===== config.mk =====
export PLATFORM = ihp-sg13g2
export DESIGN_NAME = dkong_dma_sequencer
export DESIGN_NICKNAME = d
export VERILOG_FILES = /design/src/rtl/dkong_dma_sequencer.sv
export SDC_FILE = /design/constraint.sdc
export NUM_CORES = 1
export LEC_CHECK = 0
export ABC_AREA = 1
export BUFFER_PORTS_ARGS = -buffer_cell sg13g2_buf_2
export CAP_MARGIN = 10
export CORE_ASPECT_RATIO = 1.4
export CORE_UTILIZATION = 45
export DETAILED_ROUTE_END_ITERATION = 7
export PLACE_DENSITY = 0.74
export SYNTH_ARGS = -nofsm -noshare
export SYNTH_HDL_FRONTEND = slang
export SYNTH_SLANG_ARGS = --single-unit

===== constraint.sdc =====
create_clock -name clk -period 1.6 [get_ports clk]
set_input_delay 0.16 -clock clk [delete_from_list [all_inputs] [get_ports clk]]
set_output_delay 0.16 -clock clk [all_outputs]
set_load 0.005 [all_outputs]

===== src/rtl/dkong_dma_sequencer.sv =====
// dkong_dma_sequencer: single-channel memory-to-memory DMA for the Donkey Kong bus (slave window 7800h-780Fh).
// Define DMA_BURST_YIELD_EN to give the bus back to the CPU every BURST_LEN bytes.
package dkong_bus_pkg;
  typedef struct packed {
    logic [15:0] addr;
    logic [7:0]  dmaster;
    logic        rdn;
    logic        wrn;
    logic        inta;
  } Z80MasterBus;
  typedef struct packed {
    logic [7:0] dslave;
    logic       mwait;
  } Z80SlaveBus;
endpackage

module dkong_dma_sequencer
  import dkong_bus_pkg::*;
#(
  parameter int ACCESS_CYCLES = 2,
  parameter int BURST_LEN     = 16
) (
  input  logic        clk,
  input  logic        rst,
  input  logic        ena,
  input  Z80MasterBus s_ibus,
  output Z80SlaveBus  s_obus,
  output Z80MasterBus m_obus,
  input  Z80SlaveBus  m_ibus,
  input  logic        rdy,
  output logic        busrq,
  input  logic        busack,
  output logic        msel,
  output logic        busy,
  output logic        done
);
  typedef enum logic [3:0] {S_IDLE, S_REQ, S_RSET, S_RD, S_WSET, S_WR, S_NEXT, S_REL, S_YIELD} state_t;
  state_t      r_state, w_next;
  logic [15:0] r_src, r_dst;
  logic [13:0] r_cnt;
  logic [7:0]  r_data, w_rdata;
  logic [3:0]  r_acc, w_reg;
  logic        r_pending, r_abort, r_done, r_wrn_d, r_rdn_d;
  logic        w_wr, w_rd_stat, w_run, w_acc_end, w_last, w_yield, w_unused;

  assign w_reg     = s_ibus.addr[3:0];
  assign w_wr      = ena & ~s_ibus.wrn & r_wrn_d;
  assign w_rd_stat = ena & s_ibus.rdn & ~r_rdn_d & (w_reg == 4'd9);
  assign w_run     = r_state != S_IDLE && r_state != S_REL;
  // the strobe counter freezes while the slave holds mwait low
  assign w_acc_end = r_acc == 4'(ACCESS_CYCLES - 1) && m_ibus.mwait;
  assign w_last    = r_cnt == 14'd1 || r_abort;
  assign busy      = r_pending | w_run;
  assign done      = r_done;
  assign busrq     = w_run && r_state != S_YIELD;
  assign msel      = busrq && r_state != S_REQ;

`ifdef DMA_BURST_YIELD_EN
  logic [15:0] r_burst;
  assign w_yield  = r_burst == 16'(BURST_LEN - 1);
  assign w_unused = ^{s_ibus.addr[15:4], s_ibus.inta};
`else
  assign w_yield  = 1'b0;
  assign w_unused = ^{s_ibus.addr[15:4], s_ibus.inta, BURST_LEN[0]};
`endif

  always_ff @(posedge clk or posedge rst)
    if (rst) r_state <= S_IDLE;
    else     r_state <= w_next;

  always_comb begin
    w_next = r_state;
    case (r_state)
      S_IDLE:  w_next = (r_pending & rdy) ? S_REQ : S_IDLE;
      S_REQ:   w_next = busack ? S_RSET : S_REQ;
      S_RSET:  w_next = S_RD;
      S_RD:    w_next = w_acc_end ? S_WSET : S_RD;
      S_WSET:  w_next = S_WR;
      S_WR:    w_next = w_acc_end ? S_NEXT : S_WR;
      S_NEXT:  w_next = w_last ? S_REL : w_yield ? S_YIELD : S_RSET;
      S_YIELD: w_next = (r_acc == 4'd1) ? S_REQ : S_YIELD;
      default: w_next = S_IDLE;
    endcase
  end

  always_ff @(posedge clk or posedge rst)
    if (rst) begin
      r_src     <= '0;
      r_dst     <= '0;
      r_cnt     <= '0;
      r_data    <= '0;
      r_acc     <= '0;
      r_pending <= 1'b0;
      r_abort   <= 1'b0;
      r_done    <= 1'b0;
      r_wrn_d   <= 1'b1;
      r_rdn_d   <= 1'b1;
`ifdef DMA_BURST_YIELD_EN
      r_burst   <= '0;
`endif
    end else begin
      r_wrn_d <= s_ibus.wrn;
      r_rdn_d <= s_ibus.rdn;
      r_acc   <= (w_next != r_state) ? '0 : (r_state == S_YIELD || m_ibus.mwait) ? r_acc + 1'b1 : r_acc;
      if (r_state == S_RD && w_acc_end) r_data <= m_ibus.dslave;
      if (r_state == S_NEXT) begin
        r_src <= r_src + 1'b1;
        r_dst <= r_dst + 1'b1;
        r_cnt <= r_cnt - 1'b1;
      end
`ifdef DMA_BURST_YIELD_EN
      if (r_state == S_NEXT) r_burst <= (w_yield | w_last) ? '0 : r_burst + 1'b1;
`endif
      if (r_state == S_IDLE && w_next == S_REQ) r_pending <= 1'b0;
      if (w_rd_stat) r_done <= 1'b0;
      if (r_state == S_NEXT && w_next == S_REL) r_done <= 1'b1;
      if (r_state == S_REL) r_abort <= 1'b0;
      if (w_wr && !busy)
        case (w_reg)
          4'd0:    r_src[7:0]  <= s_ibus.dmaster;
          4'd1:    r_src[15:8] <= s_ibus.dmaster;
          4'd2:    r_dst[7:0]  <= s_ibus.dmaster;
          4'd3:    r_dst[15:8] <= s_ibus.dmaster;
          4'd4:    r_cnt[7:0]  <= s_ibus.dmaster;
          4'd5:    r_cnt[13:8] <= s_ibus.dmaster[5:0];
          default: ;
        endcase
      // ABORT outranks START; a running transfer only latches it
      if (w_wr && w_reg == 4'd8) begin
        if (s_ibus.dmaster[1]) begin
          if (w_run) r_abort <= 1'b1;
          else       r_pending <= 1'b0;
        end else if (s_ibus.dmaster[0] && !busy) begin
          if (r_cnt == 14'd0) r_done <= 1'b1;
          else begin
            r_pending <= 1'b1;
            r_done    <= 1'b0;
          end
        end
      end
    end

  always_comb begin
    w_rdata = 8'h00;
    case (w_reg)
      4'd0:    w_rdata = r_src[7:0];
      4'd1:    w_rdata = r_src[15:8];
      4'd2:    w_rdata = r_dst[7:0];
      4'd3:    w_rdata = r_dst[15:8];
      4'd4:    w_rdata = r_cnt[7:0];
      4'd5:    w_rdata = {2'b00, r_cnt[13:8]};
      4'd9:    w_rdata = {6'd0, r_done, busy};
      default: w_rdata = 8'h00;
    endcase
  end

  always_comb begin
    m_obus         = '0;
    m_obus.addr    = msel ? ((r_state == S_WSET || r_state == S_WR) ? r_dst : r_src) : 16'h0000;
    m_obus.dmaster = r_data;
    m_obus.rdn     = r_state != S_RD;
    m_obus.wrn     = r_state != S_WR;
    m_obus.inta    = 1'b1;
    s_obus.dslave  = (ena & ~s_ibus.rdn) ? w_rdata : 8'h00;
    s_obus.mwait   = 1'b1;
  end
endmodule


# Word level (Yosys, flattened, before mapping)
# Index checks and enable logic that the tools add are counted.
# op_classes
eq_ne	25
reduce_logical	19
bitwise_logic	11
addsub	4
n_mux	41
# ops
op	n
$mux W16	6
$pmux W8 S7	1
$mux W8	6
$add A16 B1 Y16 const B	2
$pmux W4 S8	1
$eq A4 B3 Y1 const B	7
$mux W14	2
$mux W1	17
$eq A4 B1 Y1 const B	4
$eq A4 B2 Y1 const B	4
$eq A14 B1 Y1 const B	1
$logic_not A14 Y1	1
$sub A14 B1 Y14 const B	1
$eq A4 B4 Y1 const B	3
$mux W4	3
$logic_and A1 B1 Y1	10
$logic_not A4 Y1	2
$ne A4 B3 Y1 const B	2
$and A1 B1 Y1	7
$mux W3	2
$mux W6	1
$add A4 B1 Y4 const B	1
$mux W2	2
$ne A4 B1 Y1 const B	1
other kinds (9)	13
# word_totals
inputBits	41
regBits	67
output_inout_bits	40
elab_cells	111

# Logic depth before layout (Yosys ltp)
# Gate-level depths: netlist (run 1).
# logic_depth
ltp_word	11
mapped_depth	18
mapped_depth_nobuf	17

# Worst setup path before layout (run 1)
# Ideal clock, no wire load.
# synth_path
path_kind	register to register
from	register r_state[2]
to	register r_src[15]
arrival_ns	1.593
t_required_ns	1.480
stages_incl_launch_ff	19
path_buffers	1
setup_ns	0.120
synth_period_minus_slack_ns	1.713
setup_slack_ns	-0.113
path_cell_list	dfrbpq_1 > inv_1 > nor2_1 > nand3_1 > buf_2 > nor2_1 > nand2_2 > nor2_1 > nand2_1 > nor2_1 > nand3_1 > nor3_2 > nand3_1 > nor3_2 > nand2_1 > nand2_1 > nand2_1 > nand2_1 > nand2_1
# synth_via
elab_chain_len	6
word_cells_on_any_way	10
classes_between	2 x eq/ne; 3 x mux; 1 x bitwise; 4 x reduce/logical
# synth_lines
item	line_no	text
start, declared	38	state_t r_state, w_next;
start signal, assigned	69	else r_state <= w_next;
$ne A4 B3 Y1 / $reduce_bool A4 Y1 (equally long branches)	49	assign w_run = r_state != S_IDLE && r_state != S_REL;
$logic_and A1 B1 Y1	49	
$or A1 B1 Y1	53	assign busy = r_pending | w_run;
$logic_not A1 Y1	118	if (w_wr && !busy)
$logic_and A1 B1 Y1	118	
$mux W16 (*)	118	
end signal, assigned	107	r_src <= r_src + 1'b1;
end signal, assigned	121	4'd1: r_src[15:8] <= s_ibus.dmaster;
end, declared	39	logic [15:0] r_src, r_dst;
# Mark *: on every way between the ends. The rest lies on a longest branch, timed or not.
# A chain may end at the register's enable or synchronous reset.

# Final worst setup path (run 1)
# layout_path
from	register r_state[2]
to	register r_dst[15]
# layout_via
elab_chain_len	6
word_cells_on_any_way	10
classes_between	2 x eq/ne; 3 x mux; 1 x bitwise; 4 x reduce/logical
# layout_lines
item	line_no	text
$ne A4 B3 Y1 / $reduce_bool A4 Y1 (equally long branches)	49	
$logic_and A1 B1 Y1	49	
$or A1 B1 Y1	53	
$logic_not A1 Y1	118	
$logic_and A1 B1 Y1	118	
$mux W16 (*)	118	
end signal, assigned	108	r_dst <= r_dst + 1'b1;
end signal, assigned	123	4'd3: r_dst[15:8] <= s_ibus.dmaster;
end, declared	39	
# Marked as above.

==> run metrics, run 1 <==
status finished, violations left; violated checks max-fanout violations, negative setup slack; hold path cells 3; Core Area 15700 um2; post-layout min period 1.78 ns; relative slew slack 89.8%; FF-to-FF End r_dst[15]$_DFF_PP0_; DRC errors left 0; Final WS setup -0.183 ns; total gr overflow 0; share of cells above drive strength 1 27.0%; final core occ 63.5%; crit path max fanout 4; Final Setup Violations 18; Placer Congestion 0.544; Mean Syn Cell Area 13.5 um2; Seq pwr share 44.5%; Synth area leaders dfrbpq_1, nor2_1, nand2_1; Critical Path AT 1.97 ns; # port buffers 65; post-route ant nets 0; H-tree levels 4; CP Capture Type register; Reg-to-Reg Start r_state[2]$_DFF_PP0_; Comb power frac 24.9%; f_max 0.561 GHz; all-layer global routing usage 10.0%; cts bufs inserted 17; drt total wl 19.4 mm; # fillers 813; hold path endpoint r_dst[11]$_DFF_PP0_; root buf cell buf_8; vias per cell 6.14; mapped cell area 7230 um2; Clk pwr share 30.6%; clk buf depth 2; switching power 1.84 mW; post-synthesis sequential area ratio 45.4%; Worst Tran Pin Value 0.256 ns; Worst Path Required 1.79 ns; initial DRC count 398; Starting Density 46.0%; Area Overhead vs Synth 37.9%; Pleak 430 nW; vias in the first global route 4305; Die X-Extent 142 um; max-slew violations 0; Hold Path Class in2reg; DPL Wire Length 13.9 mm; Cell Rows 39; largest area contributor in the netlist dfrbpq_1; sw frac 26.1%; largest net degree at the start of global routing 17; post-synthesis instance total 536; power per cell area 707 nW/um2; die area 26300 um2; final setup skew 0.00641 ns; die height 185 um; CP Class reg2reg; internal reg-to-reg setup slack -0.18 ns; max-fanout violation count 1; Ys Warns 1; I/O Pins 81; CTS Sinks 67; initial antenna violation count 0; FF-to-FF path depth 13; NumNets Final 779; top cell type's share of synthesized area 45.4%; Post-Place Worst Slack -0.0718 ns; router iterations before antenna repair 4; clock transition at the registers of the reported paths 0.03 ns; Ant. Diodes 0; Yosys reg bits 67; Max IR drop VDD 9.05 mV; hold_sp s_ibus[6]; unrepaired setup endpoints after global routing true; Tap Count 0; first-pass GRT wire length 28.7 mm; distinct cell type count after synthesis 28; TritonCTS clock tree built; DR WL/cell 25.8 um; Maximum Capacitance Violations 0; fin crit share 111%; internal power 5.21 mW; Clk Latency, worst-skew pair 0.30 ns; Final Hold Viols 0; startpoint type of the worst setup path register; vias 4597
## cell families after synthesis
| kind of cell | share of synthesized area, % |
|---|---|
| other cells | 0.100 |
| flops | 45.4 |
| buf+inv | 8.31 |
| mux | 2.01 |
| simple gates | 26.2 |
| xor+xnor | 2.41 |
| compound gates | 15.6 |
## synthesized netlist by cell type, drive strengths merged
library cell,instances
inv,87
nor2,79
nand2,73
dfrbpq,67
a21oi,42
o21ai,42
nand3,32
a22oi,27
nor3,16
buf,15
xnor2,9
mux2,8
nand2b,7
and2,6
nand3b,6
nor4,5
a221oi,4
nand4,3
nor2b,3
xor2,3
a21o,1
tiehi,1
## critical path, stage by stage (launching register included)
cell and delay (ns):
dfrbpq_2 0.19, buf_2 0.08, nand3_1 0.12, nor3_2 0.15, nand4_1 0.21, nor3_2 0.13
nand3_1 0.14, nor3_2 0.11, nand3_1 0.14, nor3_2 0.16, nand2_1 0.08, nand2_1 0.04
nand3_1 0.07, nand2_1 0.04
## layer usage
metal	up-vias	wire (um)	GRT usage, %
Metal5	-	4	0
Metal1	2239	-	-
Metal3	286	7520	13.7
Metal2	2068	9670	26.7
Metal4	4	2170	1.24
## cell type report
class                   count  area (um2)  share of cell area (%)
flip-flops and latches     67        3290                    33.0
inverters                  87         512                    5.13
clock inverters            13        70.8                   0.710
tie cells                   2        14.5                   0.146
clock buffers              17         749                    7.52
multi-input cells         366        3550                    35.6
repair buffers            197        1790                    17.9
## stage by stage
| stage | setup TNS (ns) | power [mW] | instances | hold WS (ns) | cell area, um2 |
|---|---|---|---|---|---|
| final | -1.74 | 7.05 | 749 | 0.0541 | 9970 |
| after global routing | -4.42 | 7.36 | 749 | 0.0197 | 9970 |
| after CTS | -0.292 | 6.79 | 734 | 0.0418 | 9540 |
| after detailed placement | -0.721 | 4.56 | 660 | 0.287 | 8310 |
| after global placement | -0.0705 | 4.51 | 660 | 0.285 | 8310 |
| after floorplan | -0.382 | 3.88 | 537 | 0.219 | 7260 |
## placed cells by master (no fill, tap or decap), types with 4 or more instances in the layout
| cell type | count |
|---|---|
| a22oi_1 | 27 |
| inv_1 | 85 |
| buf_4 | 6 |
| nand3_1 | 32 |
| nand2_1 | 59 |
| a21oi_2 | 6 |
| dfrbpq_1 | 64 |
| nor3_2 | 9 |
| nand2_2 | 14 |
| a21oi_1 | 36 |
| nand3b_1 | 6 |
| a221oi_1 | 4 |
| xnor2_1 | 9 |
| nor3_1 | 7 |
| inv_2 | 12 |
| buf_8 | 8 |
| nor2_2 | 24 |
| o21ai_1 | 42 |
| buf_1 | 83 |
| and2_1 | 6 |
| nand2b_1 | 7 |
| buf_16 | 16 |
| mux2_1 | 8 |
| buf_2 | 99 |
| nor2_1 | 55 |
## timing repair
| item | CTS | global route |
|---|---|---|
| setup buffers | 42 | 47 |
| hold buffers | 2 | 0 |
| endpoints found under the setup margin | 47 | 69 |
| endpoints found under the hold margin | 2 | 0 |
| resized for setup | 24 | 79 |
| pin swaps | 10 | 17 |
## power groups by stage
stage | Sequential (mW) | Combinational (mW) | Clock (mW)
after detailed placement | 3.12 | 1.44 | 0
after global placement | 3.11 | 1.40 | 0
final | 3.13 | 1.76 | 2.16
after floorplan | 3.04 | 0.839 | 0
after CTS | 3.11 | 1.51 | 2.17
after global routing | 3.17 | 1.94 | 2.25
## worst max path at each step
stage | startpoint | end
CTS | r_state[2]$_DFF_PP0_ | r_dst[13]$_DFF_PP0_
floorplan | r_state[3]$_DFF_PP0_ | r_dst[15]$_DFF_PP0_
detailed placement | r_state[3]$_DFF_PP0_ | r_src[15]$_DFF_PP0_
finish | r_state[2]$_DFF_PP0_ | r_dst[15]$_DFF_PP0_
global route | r_state[2]$_DFF_PP0_ | r_dst[15]$_DFF_PP0_
global placement | r_state[2]$_DFF_PP0_ | r_dst[9]$_DFF_PP0_
## flip-flops by register name, indices dropped and copies added (netlist names)
signal and count:
r_state 4, r_acc 4, done 1, r_abort 1
r_cnt 14, r_wrn_d 1, r_dst 16, r_rdn_d 1
r_src 16, r_data 8, r_pending 1
(Power assumes the default switching activity.)
==> run 2, diff against run 1 <==
--- a/config.mk
+++ b/config.mk
@@ -8,10 +8,9 @@
 export ABC_AREA = 1
 export BUFFER_PORTS_ARGS = -buffer_cell sg13g2_buf_2
 export CAP_MARGIN = 10
-export CORE_ASPECT_RATIO = 1.4
-export CORE_UTILIZATION = 45
+export CORE_UTILIZATION = 40
 export DETAILED_ROUTE_END_ITERATION = 7
-export PLACE_DENSITY = 0.74
+export PLACE_DENSITY = 0.67
 export SYNTH_ARGS = -nofsm -noshare
 export SYNTH_HDL_FRONTEND = slang
 export SYNTH_SLANG_ARGS = --single-unit
==> constraint.sdc (replaced) <==
create_clock -name clk -period 1.6 [get_ports clk]
set_input_delay 0.32 -clock clk [delete_from_list [all_inputs] [get_ports clk]]
set_output_delay 0.32 -clock clk [all_outputs]
set_load 0.005 [all_outputs]
==> run 2 against run 1 <==
  * The flow still finishes with violations (max-fanout violations, negative setup slack)
  * Combinational power up 26%
  * First-iteration DRC count is 10% lower
  * Critical path depth grew 4
  * Flip-flop and latch count unchanged
  * Register-to-register slack improved by 0.04 ns
  * Routed wire length fell by 0.59%
  * Final area increased by 0.51%
  * Die area rose by 9.2%
  * Fmax increased by 2.3%
  * Largest cell class unchanged
==> run metrics, run 2 (same netlist as run 1, synthesis figures left out) <==
status finished, violations left; violated checks max-fanout violations, negative setup slack; max-slew violations 0; Die X-Extent 169 um; root buf cell buf_4; cell mode on critical path nand2_1; Hold Path Class in2reg; post-layout min period 1.74 ns; CP Class reg2reg; share of cells above drive strength 1 31.9%; Final Setup Violations 36; Critical-path top delay cell dfrbpq_2; drt total wl 19.2 mm; Maximum Capacitance Violations 0; die area 28700 um2; DPL Wire Length 14.1 mm; f_max 0.574 GHz; delay-heaviest family, CP simple AND/OR/NAND/NOR gates; Critical Path AT 1.96 ns; I/O Pins 81; Starting Density 40.8%; Area Overhead vs Synth 38.6%; Max IR drop VDD 10.0 mV; TritonCTS clock tree built; Pwr Total 6.67 mW; power per cell area 665 nW/um2; Hold Buf Count CTS 0; Regs by FF count r_dst: 16 flops, r_src: 16 flops, r_cnt: 14 flops; die height 169 um; Core Area 17700 um2; Reg-to-Reg Start r_state[3]$_DFF_PP0_; Pleak 545 nW; crit path max fanout 3; CP max stage delay 0.21 ns; vias per cell 5.78; unrepaired setup endpoints after global routing true; CTS Sinks 67; initial DRC count 357; Worst Tran Pin Value 0.262 ns; initial antenna violation count 0; Post-Place Worst Slack -0.0953 ns; post-route ant nets 0; Final Hold Viols 0; Cell Rows 35; clock transition at the registers of the reported paths 0.03 ns; clk buf depth 2; cts bufs inserted 17; CP Capture Type register; Cell Area, Placed 8450 um2; hold_sp s_ibus[1]; total gr overflow 0; Final WS setup -0.143 ns; Metal2 wire length 9.72 mm; DR WL/cell 25.2 um; Metal3 wire len 8.55 mm; H-tree levels 4; Placer Congestion 0.527; router iterations before antenna repair 4; NumNets Final 792; Tap Count 0; Clk Latency, worst-skew pair 0.34 ns; vias in the first global route 4531; final core occ 56.6%; Design Area, Final 10000 um2; max-fanout violation count 1; relative slew slack 89.5%; startpoint type of the worst setup path register; crit path buf inv count 1; Worst Path Required 1.82 ns; Metal4 wire len 982 um; first-pass GRT wire length 30.0 mm; final setup skew 0.00480 ns; # port buffers 65; Ant. Diodes 0; fin crit share 109%; most common cell after layout, fill and taps aside buf_2; DRC errors left 0; vias 4416; all-layer global routing usage 9.28%; internal reg-to-reg setup slack -0.14 ns; Critical Path Start r_state[3]$_DFF_PP0_; most frequent cells in the layout buf_2, buf_1, inv_1; crit path cell chain buf_2 > nor2_2 > nand3_1 > nor2_2 > nand2_2 > nor2_2 > nand2_2 > nor2_2 > nand3_1 > nor3_2 > nand3_1 > nor3_2 > nand2_1 > nand2_1 > nand2_1 > nand2_1 > nand2_1; largest net degree at the start of global routing 17
[run 2: cell types whose count changed in the layout (fill, tap and decap cells not counted), moves of 2 or more]
| cell | before | now |
|---|---|---|
| dlygate4sd3_1 | 2 | 0 |
| nor2_2 | 24 | 42 |
| inv_2 | 12 | 20 |
| inv_1 | 85 | 76 |
| nand2_2 | 14 | 10 |
| buf_8 | 8 | 31 |
| a21oi_1 | 36 | 27 |
| buf_1 | 83 | 91 |
| nor2_1 | 55 | 37 |
| nand2_1 | 59 | 63 |
| buf_16 | 16 | 2 |
| a21oi_2 | 6 | 15 |
[run 2: cell type report]
cell class | instances | area, um2
inverter | 87 | 532
clock buffer | 19 | 406
clock inverter | 13 | 70.8
fill | 1000 | 7700
timing repair buffer | 210 | 2060
tie | 2 | 14.5
multi-input combinational | 366 | 3650
sequential | 67 | 3290
[run 2: through the flow]
step | hold slack [ns] | instances | TNS [ns]
after CTS | 0.0944 | 762 | -0.837
after global routing | 0.0745 | 764 | -6.81
after global placement | 0.291 | 674 | -0.179
after floorplan | 0.278 | 537 | -0.296
final | 0.105 | 764 | -2.05
after detailed placement | 0.308 | 674 | -0.581
[run 2: path summary, 6_finish.rpt]
check | endpoint | cells past startpoint
min reg2reg | r_data[3]$_DFFE_PP0P_ | 1
max in group asynchronous | r_dst[8]$_DFF_PP0_ | 4
max reg2reg | r_src[15]$_DFF_PP0_ | 17
min | r_wrn_d$_DFF_PP1_ | 2
max | r_src[15]$_DFF_PP0_ | 17
min in group asynchronous | r_cnt[9]$_DFF_PP0_ | 2
[run 2: where the power goes]
part	internal [mW]	switching, mW
logic	1.14	1.08
clock network	0.792	0.532
registers	2.85	0.277
[run 2: timing repair]
action	4_1_cts	5_1_grt
setup buffers	56	25
endpoints found under the hold margin	0	0
gates resized for setup	68	78
gates cloned	0	0
pin swaps	22	20
setup endpoints to repair	33	79
[run 2: routing by layer]
| metal | part of all wire (%) | vias to the layer above | global-route usage (%) |
|---|---|---|---|
| Metal5 | 0 | - | 0 |
| Metal4 | 5.1 | 0 | 1.00 |
| Metal3 | 44 | 144 | 14.6 |
| Metal2 | 50 | 2014 | 22.5 |
| Metal1 | - | 2258 | - |
